--- src/rtl/fib_sequencer.sv ---
// Control/register stage in front of the combinational ALU of the Fibonacci calculator.
// Sequences opcodes/operands each cycle, captures ALU results and returns F(n) mod 2^SIZE.
`timescale 1ns/1ps
module fib_sequencer #(
    parameter int SIZE = 4
) (
    input  logic            clk,
    input  logic            rst,
    input  logic            start,
    input  logic [SIZE-1:0] n,
    output logic            busy,
    output logic            done,
    output logic [SIZE-1:0] result,
    output logic            overflow,
    output logic [2:0]      alu_opcode,
    output logic [SIZE-1:0] alu_in1,
    output logic [SIZE-1:0] alu_in2,
    input  logic [SIZE-1:0] alu_out,
    input  logic            alu_zero
);

    typedef enum logic [3:0] {
        S_IDLE,
        S_LOAD,
        S_INIT_A,
        S_INIT_B,
        S_DEC,
        S_ADD,
        S_MOVE_A,
        S_MOVE_B,
        S_DONE
    } state_t;

    localparam logic [2:0] OP_ZERO = 3'b000;
    localparam logic [2:0] OP_ONE  = 3'b001;
    localparam logic [2:0] OP_DEC  = 3'b011;
    localparam logic [2:0] OP_PASS = 3'b100;
    localparam logic [2:0] OP_ADD  = 3'b110;
    localparam logic [2:0] OP_PSB  = 3'b111;

    state_t          state_q, state_d;
    logic [SIZE-1:0] n_q, n_d;
    logic [SIZE-1:0] cnt_q, cnt_d;
    logic [SIZE-1:0] a_q, a_d;
    logic [SIZE-1:0] b_q, b_d;
    logic [SIZE-1:0] t_q, t_d;
    logic [SIZE-1:0] result_q, result_d;
    logic            overflow_q, overflow_d;
    logic            busy_q, busy_d;
    logic            done_q, done_d;

    // ALU drive depends only on state and registers, never on alu_out.
    always_comb begin
        alu_opcode = OP_ZERO;
        alu_in1    = '0;
        alu_in2    = '0;
        case (state_q)
            S_LOAD:   begin alu_opcode = OP_PASS; alu_in1 = n_q;   end
            S_INIT_A: begin alu_opcode = OP_ZERO;                  end
            S_INIT_B: begin alu_opcode = OP_ONE;                   end
            S_DEC:    begin alu_opcode = OP_DEC;  alu_in1 = cnt_q; end
            S_ADD:    begin alu_opcode = OP_ADD;  alu_in1 = a_q; alu_in2 = b_q; end
            S_MOVE_A: begin alu_opcode = OP_PSB;  alu_in2 = b_q;   end
            S_MOVE_B: begin alu_opcode = OP_PASS; alu_in1 = t_q;   end
            default:  ;
        endcase
    end

    always_comb begin
        state_d    = state_q;
        n_d        = n_q;
        cnt_d      = cnt_q;
        a_d        = a_q;
        b_d        = b_q;
        t_d        = t_q;
        result_d   = result_q;
        overflow_d = overflow_q;
        case (state_q)
            S_IDLE: begin
                if (start) begin
                    n_d        = n;
                    result_d   = '0;
                    overflow_d = 1'b0;
                    state_d    = S_LOAD;
                end
            end
            S_LOAD: begin
                cnt_d = alu_out;
                if (alu_zero) begin
                    result_d = '0;
                    state_d  = S_DONE;
                end else begin
                    state_d = S_INIT_A;
                end
            end
            S_INIT_A: begin
                a_d     = alu_out;
                state_d = S_INIT_B;
            end
            S_INIT_B: begin
                b_d     = alu_out;
                state_d = S_DEC;
            end
            S_DEC: begin
                cnt_d = alu_out;
                if (alu_zero) begin
                    result_d = b_q;
                    state_d  = S_DONE;
                end else begin
                    state_d = S_ADD;
                end
            end
            S_ADD: begin
                t_d = alu_out;
                // An unsigned sum that wrapped is smaller than either addend.
                if (alu_out < a_q) overflow_d = 1'b1;
                state_d = S_MOVE_A;
            end
            S_MOVE_A: begin
                a_d     = alu_out;
                state_d = S_MOVE_B;
            end
            S_MOVE_B: begin
                b_d     = alu_out;
                state_d = S_DEC;
            end
            S_DONE: begin
                state_d = S_IDLE;
            end
            default: begin
                state_d = S_IDLE;
            end
        endcase
        busy_d = (state_d != S_IDLE) && (state_d != S_DONE);
        done_d = (state_d == S_DONE);
    end

    always_ff @(posedge clk) begin
        if (rst) begin
            state_q    <= S_IDLE;
            n_q        <= '0;
            cnt_q      <= '0;
            a_q        <= '0;
            b_q        <= '0;
            t_q        <= '0;
            result_q   <= '0;
            overflow_q <= 1'b0;
            busy_q     <= 1'b0;
            done_q     <= 1'b0;
        end else begin
            state_q    <= state_d;
            n_q        <= n_d;
            cnt_q      <= cnt_d;
            a_q        <= a_d;
            b_q        <= b_d;
            t_q        <= t_d;
            result_q   <= result_d;
            overflow_q <= overflow_d;
            busy_q     <= busy_d;
            done_q     <= done_d;
        end
    end

    assign busy     = busy_q;
    assign done     = done_q;
    assign result   = result_q;
    assign overflow = overflow_q;

endmodule

--- config.mk ---
export PLATFORM = asap7
export DESIGN_NAME = fib_sequencer
export DESIGN_NICKNAME = d
export VERILOG_FILES = /design/src/rtl/fib_sequencer.sv
export SDC_FILE = /design/constraint.sdc
export NUM_CORES = 1
export LEC_CHECK = 0
export ABC_CLOCK_PERIOD_IN_PS = 580
export BUFFER_PORTS_ARGS = -buffer_cell BUFx4_ASAP7_75t_R
export CAP_MARGIN = 20
export CELL_PAD_IN_SITES_DETAIL_PLACEMENT = 1
export CELL_PAD_IN_SITES_GLOBAL_PLACEMENT = 1
export CORE_ASPECT_RATIO = 0.6
export CORE_MARGIN = 1
export CORE_UTILIZATION = 40
export CORNER = TC
export DETAILED_ROUTE_END_ITERATION = 16
export GPL_TIMING_DRIVEN = 0
export PLACE_DENSITY = 0.84
export SYNTH_ARGS = -nofsm -noshare
export SYNTH_HDL_FRONTEND = slang
export SYNTH_SLANG_ARGS = --single-unit
--- constraint.sdc ---
# times in ps, capacitances in fF
create_clock -name clk -period 580 [get_ports clk]
set_input_delay 58 -clock clk [delete_from_list [all_inputs] [get_ports clk]]
set_output_delay 58 -clock clk [all_outputs]
set_load 2 [all_outputs]
### After elaboration in Yosys (flattened, before gate mapping)

Cells that the tools add are included.

| operators by class | value |
|---|---|
| divide/modulo/power cells | 0 |
| reduce and logical (&&, ||, !) cells | 13 |
| mux-type cells | 14 |
| bitwise gates (word level) | 0 |
| $add $sub $neg | 0 |
| $mul | 0 |
| equality and inequality tests | 13 |
| order comparisons | 1 |
| shifts and indexed selects | 0 |

Operators by type and width:

| kind | count |
|---|---|
| $mux 4 | 7 |
| $pmux 4 s7 | 1 |
| $eq 4x3->1 const B | 4 |
| $pmux 4 s4 | 1 |
| $pmux 3 s5 | 1 |
| $pmux 4 s3 | 1 |
| $reduce_or 2->1 | 5 |
| $eq 4x2->1 const B | 2 |
| $ne 2x2->1 const B | 4 |
| $eq 4x1->1 const B | 1 |
| $eq 4x4->1 const B | 1 |
| $logic_not 4->1 | 1 |
| $lt 4x4->1 | 1 |
| $ne 4x4->1 const B | 1 |
| $reduce_and 4->1 | 1 |
| $reduce_bool 4->1 | 1 |
| $reduce_and 3->1 | 1 |
| $reduce_bool 3->1 | 1 |
| $mux 1 | 2 |
| $pmux 1 s2 | 1 |
| $reduce_and 2->1 | 1 |
| $reduce_bool 2->1 | 1 |
| $logic_and 1x1->1 | 1 |

| storage, ports and cells | value |
|---|---|
| word-level logic and storage cells | 51 |
| memories kept | 0 |
| bits of input ports | 12 |
| RAM bits | 0 |
| memory bits (read-only) | 0 |
| latch bits | 0 |
| output and inout port bits | 18 |
| bits in registers | 31 |

### Depth between registers and ports, before layout

Gate-level depths: netlist (run 1).

| logic depth | value |
|---|---|
| depth in word-level cells | 5 |
| depth in mapped cells | 5 |
| mapped depth without buffers | 4 |

### Worst setup path after synthesis (run 1)

Ideal clock, no wire load.

| timing path | value |
|---|---|
| path type | register to output |
| from | reg state_q[0] |
| to | out alu_in1[0] |
| stages on the path, launching flop included | 5 |
| buffers on the path | 1 |
| required time | 522.0 ps |
| path slack | 322.5 ps |
| data arrival time | 199.5 ps |
| cells stage by stage | DFFHQNx1 > BUFx6f > OR4x2 > OAI22x1 > AO21x1 |

| between the ends | value |
|---|---|
| cells in the longest elaborated chain, start to end | 2 |
| elaborated cells between the ends (all ways) | 5 |
| classes of those cells | 4 x eq/ne; 1 x mux |

Ends and longest elaborated chain:

| item | RTL line | source |
|---|---|---|
| from (decl) | 41 | `state_t state_q, state_d;` |
| from (signal assigned) | 151 | `state_q <= state_d;` |
| $eq 4x3->1 or $eq 4x1->1 (tied branches) | 57 | `case (state_q)` |
| $pmux 4 s4 (*) | 57 |  |
| to (decl) | 16 | `output logic [SIZE-1:0] alu_in1,` |

Every way passes the cells marked *; elsewhere a longest branch is shown, timed or not.

### Final worst setup path (run 1)

Same ends and word-level chain as after synthesis.

==> results of run 1 <==
cell usage after synthesis:
| library cell | instances |
|---|---|
| AND5x1 | 4 |
| AND4x2 | 1 |
| MAJx2 | 1 |
| BUFx3 | 2 |
| OAI21x1 | 1 |
| BUFx2 | 5 |
| AND2x2 | 4 |
| NOR2x1 | 14 |
| OA211x2 | 26 |
| XOR2x1 | 1 |
| NAND2x1 | 18 |
| AO21x1 | 19 |
| AOI211x1 | 2 |
| NOR2x2 | 1 |
| AND4x1 | 1 |
| AND3x2 | 1 |
| OR3x1 | 2 |
| AO22x1 | 1 |
| OAI22x1 | 4 |
| OR2x2 | 4 |
| OR4x2 | 1 |
| AND3x1 | 2 |
| AO21x2 | 5 |
| INVx1 | 20 |
| INVx2 | 1 |
| XNOR2x1 | 1 |
| OR4x1 | 1 |
| DFFHQNx1 | 30 |
| BUFx6f | 4 |
metal layers:
metal | vias to the layer above | global-route usage | routed length [um]
M6 | 0 | 0 | 0
M1 | 683 | - | -
M4 | 17 | 0.03240 | 44
M7 | - | 0 | 0
M5 | 0 | 0.02262 | 13
M2 | 937 | 0.1909 | 255
M3 | 81 | 0.1164 | 196
area by class of cell:
type | instances | area, um2
Fill cell | 386 | 27.29
Inverter | 21 | 0.9331
Buffer | 11 | 1.123
Timing Repair Buffer | 28 | 2.858
Clock buffer | 8 | 0.7582
Multi-Input combinational cell | 115 | 11.87
Tap cell | 42 | 1.225
Sequential cell | 30 | 8.748
worst max-delay path, cell delays in order (launching register included):
cell      delay (ps)
DFFHQNx1          80
BUFx6f            35
OR4x2             59
OAI22x1           20
AO21x1            20
BUFx4             25
power groups by stage:
stage                     sequential, mW  combinational, mW  clock [mW]
after global routing              0.0692             0.0289      0.0447
after floorplan                   0.0713             0.0208           0
after detailed placement          0.0717             0.0274           0
after global placement            0.0717             0.0271           0
after CTS                         0.0690             0.0276      0.0429
final                             0.0690             0.0274      0.0426
stage by stage:
step	hold WS, ps	std cells	utilization	power (mW)
5_1_grt	22.67	255	0.5020	0.1428
3_5_place_dp	76.11	247	0.4882	0.09914
3_3_place_gp	75.58	247	0.4882	0.09885
4_1_cts	24.11	255	0.5020	0.1395
6_report	24.25	255	0.5020	0.1391
2_1_floorplan	60.05	177	-	0.09205
flip-flops by register name, indices dropped and copies added, names as in the netlist:
register / flops
a_q: 4
overflow: 1
cnt_q: 4
b_q: 4
busy: 1
t_q: 4
n_q: 4
result: 4
state_q: 4
final timing paths:
path,start,endpoint,slack [ps]
max,state_q[0]$_SDFF_PP0_,alu_in1[0],229
min,rst,state_q[2]$_SDFF_PP0_,24
max reg2reg,state_q[0]$_SDFF_PP0_,overflow$_SDFFE_PP0P_,339
min reg2reg,result[2]$_SDFFE_PP0P_,result[2]$_SDFFE_PP0P_,75
cell families (layout without fill, tap and decap cells):
family                   after synthesis  count (layout)  synth area share
AND/OR/NAND/NOR                       54              54            0.2206
AO/OA/AOI/OAI                         58              58            0.2817
buffers and inverters                 32              68           0.09068
flip-flops                            30              30            0.3859
XOR/XNOR                               2               2           0.01543
adder cells (fa/ha/maj)                1               1          0.005788
==> impl_metrics.prom, run 1 <==
# TYPE chip_impl_metric gauge
chip_impl_metric{name="grt_first_pass_wirelength",unit="um"} 815
chip_impl_metric{name="share_comb_of_total_power",unit=""} 0.197
chip_impl_metric{name="synthDominantCellAreaShare",unit=""} 0.3859
chip_impl_metric{name="fp.coreArea",unit="um2"} 54.81
chip_impl_metric{name="nNetsFinal",unit=""} 224
chip_impl_info{name="timing.critical_path.from_type",value="flop"} 1
chip_impl_metric{name="diodes",unit=""} 0
chip_impl_metric{name="clkSinkCount",unit=""} 30
chip_impl_metric{name="synth.ff_latch_count",unit=""} 30
chip_impl_metric{name="floorplan.die.height",unit="um"} 7.831
chip_impl_info{name="worst-setup-path-type",value="reg -> out"} 1
chip_impl_metric{name="cp.arrival",unit="ps"} 293
chip_impl_info{name="grt_setup_unrepaired",value="false"} 1
chip_impl_metric{name="pre_cts_setup_slack",unit="ps"} 290.0
chip_impl_metric{name="cts_buffer_depth",unit=""} 2
chip_impl_metric{name="max_freq",unit="MHz"} 2851
chip_impl_metric{name="timing.max_cap.violations",unit=""} 0
chip_impl_metric{name="post_cts_resize_count",unit=""} 0
chip_impl_metric{name="whs_path_depth",unit=""} 2
chip_impl_metric{name="critical_path.max_fanout",unit=""} 10
chip_impl_metric{name="detail_route.first_pass.iterations",unit=""} 3
chip_impl_metric{name="netlist_area",unit="um2"} 22.67
chip_impl_info{name="layout_commonest_cell",value="DFFHQNx1"} 1
chip_impl_metric{name="synth_cell_type_count",unit=""} 29
chip_impl_metric{name="global_route.overflow_total",unit=""} 0
chip_impl_metric{name="cell_internal_pwr",unit="uW"} 100.8
chip_impl_metric{name="clock_power_share",unit=""} 0.306
chip_impl_metric{name="synthesized_instance_count",unit=""} 177
chip_impl_metric{name="grt_max_degree",unit=""} 11
chip_impl_metric{name="area_after_detailed_placement",unit="um2"} 26.75
chip_impl_metric{name="i_o_pin_cnt",unit=""} 30
chip_impl_metric{name="floorplan.initialDensity",unit=""} 0.4137
chip_impl_metric{name="clk_latency",unit="ps"} 51
chip_impl_info{name="hold_class",value="in -> reg"} 1
chip_impl_metric{name="timing.final.crit_period",unit="ps"} 350.7
chip_impl_metric{name="tritoncts.num_buffers",unit=""} 5
chip_impl_metric{name="die_area",unit="um2"} 91.77
chip_impl_metric{name="transition_time_at_the_pin_with_the_least_slew_margin",unit="ps"} 70.96
chip_impl_metric{name="sum_neg_setup_slack",unit="ps"} 0
chip_impl_metric{name="routabilityCongestion",unit=""} 0.5258
chip_impl_metric{name="net_count_of_the_mapped_netlist",unit=""} 189
chip_impl_metric{name="numPortBuffers",unit=""} 28
chip_impl_metric{name="power.static_leakage",unit="nW"} 27.55
chip_impl_metric{name="drt_first_iter_violations",unit=""} 23
chip_impl_metric{name="via_density_per_instance",unit=""} 6.737
chip_impl_metric{name="slew_headroom",unit=""} 0.7782
chip_impl_info{name="timing.critical_path.to_type",value="output port"} 1
chip_impl_metric{name="worstRegToRegCells",unit=""} 5
chip_impl_metric{name="proportion_of_layout_cells_with_a_drive_suffix_above_1",unit=""} 0.4319
chip_impl_info{name="post-synth-top-area-cell",value="DFFHQNx1"} 1
chip_impl_metric{name="drc",unit=""} 0
chip_impl_metric{name="post_cts_repair_timing_setup_buffer_count",unit=""} 0
chip_impl_metric{name="synthToLayoutAreaGrowth",unit="%"} 21.35
chip_impl_metric{name="routed_wire_length_per_instance",unit="um"} 2.000
chip_impl_metric{name="max-vdd-ir-drop",unit="mV"} 1.787
chip_impl_info{name="outcome",value="complete, no violations"} 1
chip_impl_metric{name="cts_hold_buffers",unit=""} 0
chip_impl_metric{name="cts.htree.levels",unit=""} 2
chip_impl_metric{name="required",unit="ps"} 522
chip_impl_metric{name="dp.final_hpwl",unit="um"} 383.4
chip_impl_metric{name="ys.warnings.count",unit=""} 1
chip_impl_metric{name="rows",unit=""} 21
chip_impl_metric{name="p_per_area",unit="mW/mm2"} 5055
chip_impl_info{name="synth.top_cells.by_area",value="DFFHQNx1 39%, OA211x2 13%, AO21x1 7.3%"} 1
chip_impl_info{name="final_cell_mix",value="30 x DFFHQNx1, 28 x BUFx4, 26 x OA211x2"} 1
chip_impl_metric{name="globalRouteTotalUtil",unit=""} 0.07327
chip_impl_metric{name="grt_pass1_vias",unit=""} 1611
chip_impl_metric{name="route.final.wire_length",unit="um"} 510
chip_impl_metric{name="fin_worst_skew",unit="ps"} 3.628
chip_impl_metric{name="switchingPower",unit="uW"} 38.22
chip_impl_metric{name="power_frac_seq",unit=""} 0.496
chip_impl_metric{name="report.final.hold_viol_count",unit=""} 0
chip_impl_metric{name="fin_crit_sh",unit=""} 0.6047
chip_impl_metric{name="final_design_area_no_fill",unit="um2"} 27.51
chip_impl_info{name="cts_tree",value="built"} 1
chip_impl_metric{name="worst_slack",unit="ps"} 229.3
chip_impl_metric{name="post_synthesis_sequential_area_ratio",unit=""} 0.3859
chip_impl_metric{name="setup_viol",unit=""} 0
chip_impl_metric{name="dieWidth",unit="um"} 11.72
chip_impl_metric{name="ant_nets",unit=""} 0
chip_impl_metric{name="syn_avg_cell_area",unit="um2"} 0.1281
chip_impl_metric{name="switching_share",unit=""} 0.2749
chip_impl_metric{name="vias",unit=""} 1718
chip_impl_metric{name="clk_transition_reported_paths",unit="ps"} 29
chip_impl_metric{name="slew_violations",unit=""} 0
chip_impl_info{name="root_buffer",value="BUFx2"} 1
(Power assumes the default switching activity.)
==> run 2, diff against run 1 <==
- ABC_AREA: not set -> 1
- ABC_CLOCK_PERIOD_IN_PS: 580 -> 370
- PLACE_DENSITY: 0.84 -> 0.83
- clock period: 580 -> 370 ps (I/O delays scaled with it)
==> run 2 against run 1 <==
  * Utilization shrank 1.2 points
  * Die area up 5.2%
  * Count of clock-buffer cells in the layout unchanged
  * Cell area up 5.7%
  * Synthesized cell count grew 7.3%
  * Highest routed layer unchanged
==> impl_metrics.prom, run 2 <==
# TYPE chip_impl_metric gauge
chip_impl_metric{name="fp.coreArea",unit="um2"} 59.34
chip_impl_info{name="root_buffer",value="BUFx2"} 1
chip_impl_info{name="synth.most_common_cell",value="OA21x2"} 1
chip_impl_metric{name="fin_crit_sh",unit=""} 0.9280
chip_impl_metric{name="required",unit="ps"} 333
chip_impl_info{name="hold_class",value="in -> reg"} 1
chip_impl_metric{name="synth_cell_type_count",unit=""} 24
chip_impl_metric{name="transition_time_at_the_pin_with_the_least_slew_margin",unit="ps"} 83.24
chip_impl_metric{name="post_synthesis_sequential_area_ratio",unit=""} 0.3619
chip_impl_metric{name="share_comb_of_total_power",unit=""} 0.217
chip_impl_metric{name="ys.warnings.count",unit=""} 1
chip_impl_metric{name="p_per_area",unit="mW/mm2"} 7720
chip_impl_info{name="outcome",value="complete, no violations"} 1
chip_impl_metric{name="slowest_delay",unit="ps"} 58
chip_impl_metric{name="grt_pass1_vias",unit=""} 1644
chip_impl_metric{name="synthDominantCellAreaShare",unit=""} 0.3619
chip_impl_info{name="worstPathCellList",value="BUFx6f, INVx1, NAND2x1, INVx1, NAND2x1, INVx2, AOI21x1, NAND2x1, BUFx4"} 1
chip_impl_metric{name="i_o_pin_cnt",unit=""} 30
chip_impl_metric{name="fin_worst_skew",unit="ps"} 4.140
chip_impl_info{name="worst-setup-path-type",value="reg -> out"} 1
chip_impl_metric{name="route.final.wire_length",unit="um"} 507
chip_impl_metric{name="cts.htree.levels",unit=""} 2
chip_impl_metric{name="critical_path.max_fanout",unit=""} 8
chip_impl_metric{name="timing.final.crit_period",unit="ps"} 343.3
chip_impl_metric{name="grt_max_degree",unit=""} 11
chip_impl_metric{name="die_area",unit="um2"} 96.55
chip_impl_metric{name="cts_hold_buffers",unit=""} 0
chip_impl_metric{name="diodes",unit=""} 0
chip_impl_metric{name="via_density_per_instance",unit=""} 6.359
chip_impl_metric{name="sum_neg_setup_slack",unit="ps"} 0
chip_impl_metric{name="cell_internal_pwr",unit="uW"} 157.6
chip_impl_metric{name="proportion_of_layout_cells_with_a_drive_suffix_above_1",unit=""} 0.4027
chip_impl_metric{name="netlist_area",unit="um2"} 24.17
chip_impl_metric{name="clkSinkCount",unit=""} 30
chip_impl_info{name="final_cell_mix",value="34 x OA21x2, 30 x DFFHQNx1, 28 x INVx1, 28 x BUFx4, 20 x AOI21x1"} 1
chip_impl_metric{name="switchingPower",unit="uW"} 66.79
chip_impl_metric{name="setup_viol",unit=""} 0
chip_impl_metric{name="rows",unit=""} 22
chip_impl_info{name="cp-startpoint",value="state_q[0]$_SDFF_PP0_"} 1
chip_impl_info{name="timing.critical_path.mode_cell",value="NAND2x1"} 1
chip_impl_metric{name="syn_avg_cell_area",unit="um2"} 0.1272
chip_impl_info{name="timing.critical_path.to_type",value="output port"} 1
chip_impl_metric{name="report.final.hold_viol_count",unit=""} 0
chip_impl_metric{name="floorplan.initialDensity",unit=""} 0.4074
chip_impl_info{name="post-synth-top-area-cell",value="DFFHQNx1"} 1
chip_impl_metric{name="power_frac_seq",unit=""} 0.483
chip_impl_metric{name="synthesized_instance_count",unit=""} 190
chip_impl_metric{name="switching_share",unit=""} 0.2976
chip_impl_metric{name="crit_path_buf_inv_count",unit=""} 5
chip_impl_metric{name="net_count_of_the_mapped_netlist",unit=""} 202
chip_impl_metric{name="clk_transition_reported_paths",unit="ps"} 33
chip_impl_metric{name="grt_first_pass_wirelength",unit="um"} 789
chip_impl_info{name="grt_setup_unrepaired",value="false"} 1
chip_impl_metric{name="numPortBuffers",unit=""} 28
chip_impl_metric{name="max_freq",unit="MHz"} 2912
chip_impl_metric{name="routabilityCongestion",unit=""} 0.5294
chip_impl_info{name="worst_r2r_startpoint",value="state_q[1]$_SDFF_PP0_"} 1
chip_impl_info{name="cpLargestDelayFamily",value="buffers and inverters"} 1
chip_impl_metric{name="clk_latency",unit="ps"} 51
chip_impl_metric{name="slew_violations",unit=""} 0
chip_impl_metric{name="synthToLayoutAreaGrowth",unit="%"} 20.26
chip_impl_metric{name="total_power",unit="uW"} 224.4
chip_impl_metric{name="cts_buffer_depth",unit=""} 2
chip_impl_metric{name="slew_headroom",unit=""} 0.7399
chip_impl_metric{name="max-vdd-ir-drop",unit="mV"} 3.563
chip_impl_metric{name="cp.arrival",unit="ps"} 306
chip_impl_metric{name="globalRouteTotalUtil",unit=""} 0.06528
chip_impl_info{name="timing.critical_path.from_type",value="flop"} 1
chip_impl_metric{name="drt_first_iter_violations",unit=""} 38
chip_impl_metric{name="timing.max_cap.violations",unit=""} 0
chip_impl_metric{name="power.static_leakage",unit="nW"} 27.81
chip_impl_metric{name="floorplan.die.height",unit="um"} 8.022
chip_impl_metric{name="global_route.overflow_total",unit=""} 0
chip_impl_info{name="synth.top_cells.by_area",value="DFFHQNx1 36%, OA21x2 14%, AOI21x1 9.7%"} 1
chip_impl_metric{name="synth.ff_latch_count",unit=""} 30
chip_impl_metric{name="dieWidth",unit="um"} 12.04
chip_impl_metric{name="post_cts_repair_timing_setup_buffer_count",unit=""} 0
chip_impl_metric{name="post_cts_resize_count",unit=""} 0
chip_impl_info{name="cp_slowest_cell",value="DFFHQNx1"} 1
chip_impl_info{name="cts_tree",value="built"} 1
chip_impl_metric{name="tritoncts.num_buffers",unit=""} 5
chip_impl_info{name="layout_commonest_cell",value="OA21x2"} 1
chip_impl_metric{name="vias",unit=""} 1717
chip_impl_metric{name="drc",unit=""} 0
chip_impl_info{name="post_synth_most_frequent_cells",value="34 x OA21x2, 30 x DFFHQNx1, 28 x INVx1, 20 x AOI21x1"} 1
chip_impl_metric{name="ant_nets",unit=""} 0
chip_impl_metric{name="detail_route.first_pass.iterations",unit=""} 2
chip_impl_info{name="min-delay-start",value="n[3]"} 1
chip_impl_metric{name="async_reset_ff_frac",unit=""} 0
chip_impl_info{name="synth_ff_type",value="DFFHQNx1"} 1
chip_impl_metric{name="dp.final_hpwl",unit="um"} 394.2
chip_impl_metric{name="nNetsFinal",unit=""} 237
chip_impl_metric{name="clock_power_share",unit=""} 0.299
chip_impl_metric{name="routed_wire_length_per_instance",unit="um"} 1.878
run 2: cell count changes in the layout (fill, tap and decap cells not counted), sizes merged, moves of 4 or more:
cell and change:
AND3 +6, AND5 -4, AO21 -23, AOI21 +20, BUF -5, INV +11, NAND3 +5, OA21 +34
OA211 -26, OA22 +4, OAI21 +6, OR2 -4
run 2: final timing paths:
check | endpoint | slack, ps | cells after the start
max | alu_in1[0] | 27 | 9
min | n_q[3]$_SDFFE_PP0P_ | 11 | 2
max reg2reg | overflow$_SDFFE_PP0P_ | 125 | 6
min reg2reg | n_q[3]$_SDFFE_PP0P_ | 67 | 2
run 2: area by class of cell:
cell class	count	area, um2
sequential	30	8.748
fill	414	30.27
inverter	32	1.487
clock buffer	8	0.7582
multi-input combinational	122	13.28
tap	44	1.283
buffer	6	0.6561
timing repair buffer	28	2.858
run 2: cell families (layout without fill, tap and decap cells):
| group | Yosys count | in the layout | share of synthesized area |
|---|---|---|---|
| AO/OA/AOI/OAI | 70 | 70 | 0.3257 |
| buffers and inverters | 38 | 74 | 0.08866 |
| flip-flops | 30 | 30 | 0.3619 |
| AND/OR/NAND/NOR | 52 | 52 | 0.2238 |
run 2: metal layers:
layer / vias up / part of all wire / GRT usage / wire, um
M2: 919 / 0.48 / 0.1677 / 242
M6: 0 / 0 / 0 / 0
M7: - / 0 / 0 / 0
M5: 0 / 0.026 / 0.02070 / 13
M3: 88 / 0.39 / 0.1030 / 197
M4: 16 / 0.10 / 0.03125 / 52
M1: 694 / - / - / -
run 2: power groups by stage:
| stage | Combinational (mW) | Clock, mW | Sequential (mW) |
|---|---|---|---|
| final | 0.0488 | 0.0672 | 0.108 |
| after global placement | 0.0485 | 0 | 0.113 |
| after floorplan | 0.0373 | 0 | 0.112 |
| after global routing | 0.0511 | 0.0715 | 0.109 |
| after CTS | 0.0491 | 0.0677 | 0.108 |
| after detailed placement | 0.0490 | 0 | 0.113 |
run 2: worst register-to-register path: stages (launching register included):
cell      delay [ps]
DFFHQNx1          74
NAND2x2           41
NOR2x2            26
NAND2x2           30
BUFx6f            32
NAND2x1           14
AOI21x1           15
run 2: stage by stage:
step                      area (um2)    util  instances  hold WS (ps)  setup slack, ps
after CTS                      29.07  0.4899        270         9.954            25.08
after detailed placement       28.31  0.4772        262         68.16            86.47
after global routing           29.07  0.4899        270         7.125            8.989
after floorplan                24.17       -        190         47.84            129.7
after global placement         28.31  0.4772        262         67.49            87.94
final                          29.07  0.4899        270         10.74            26.65
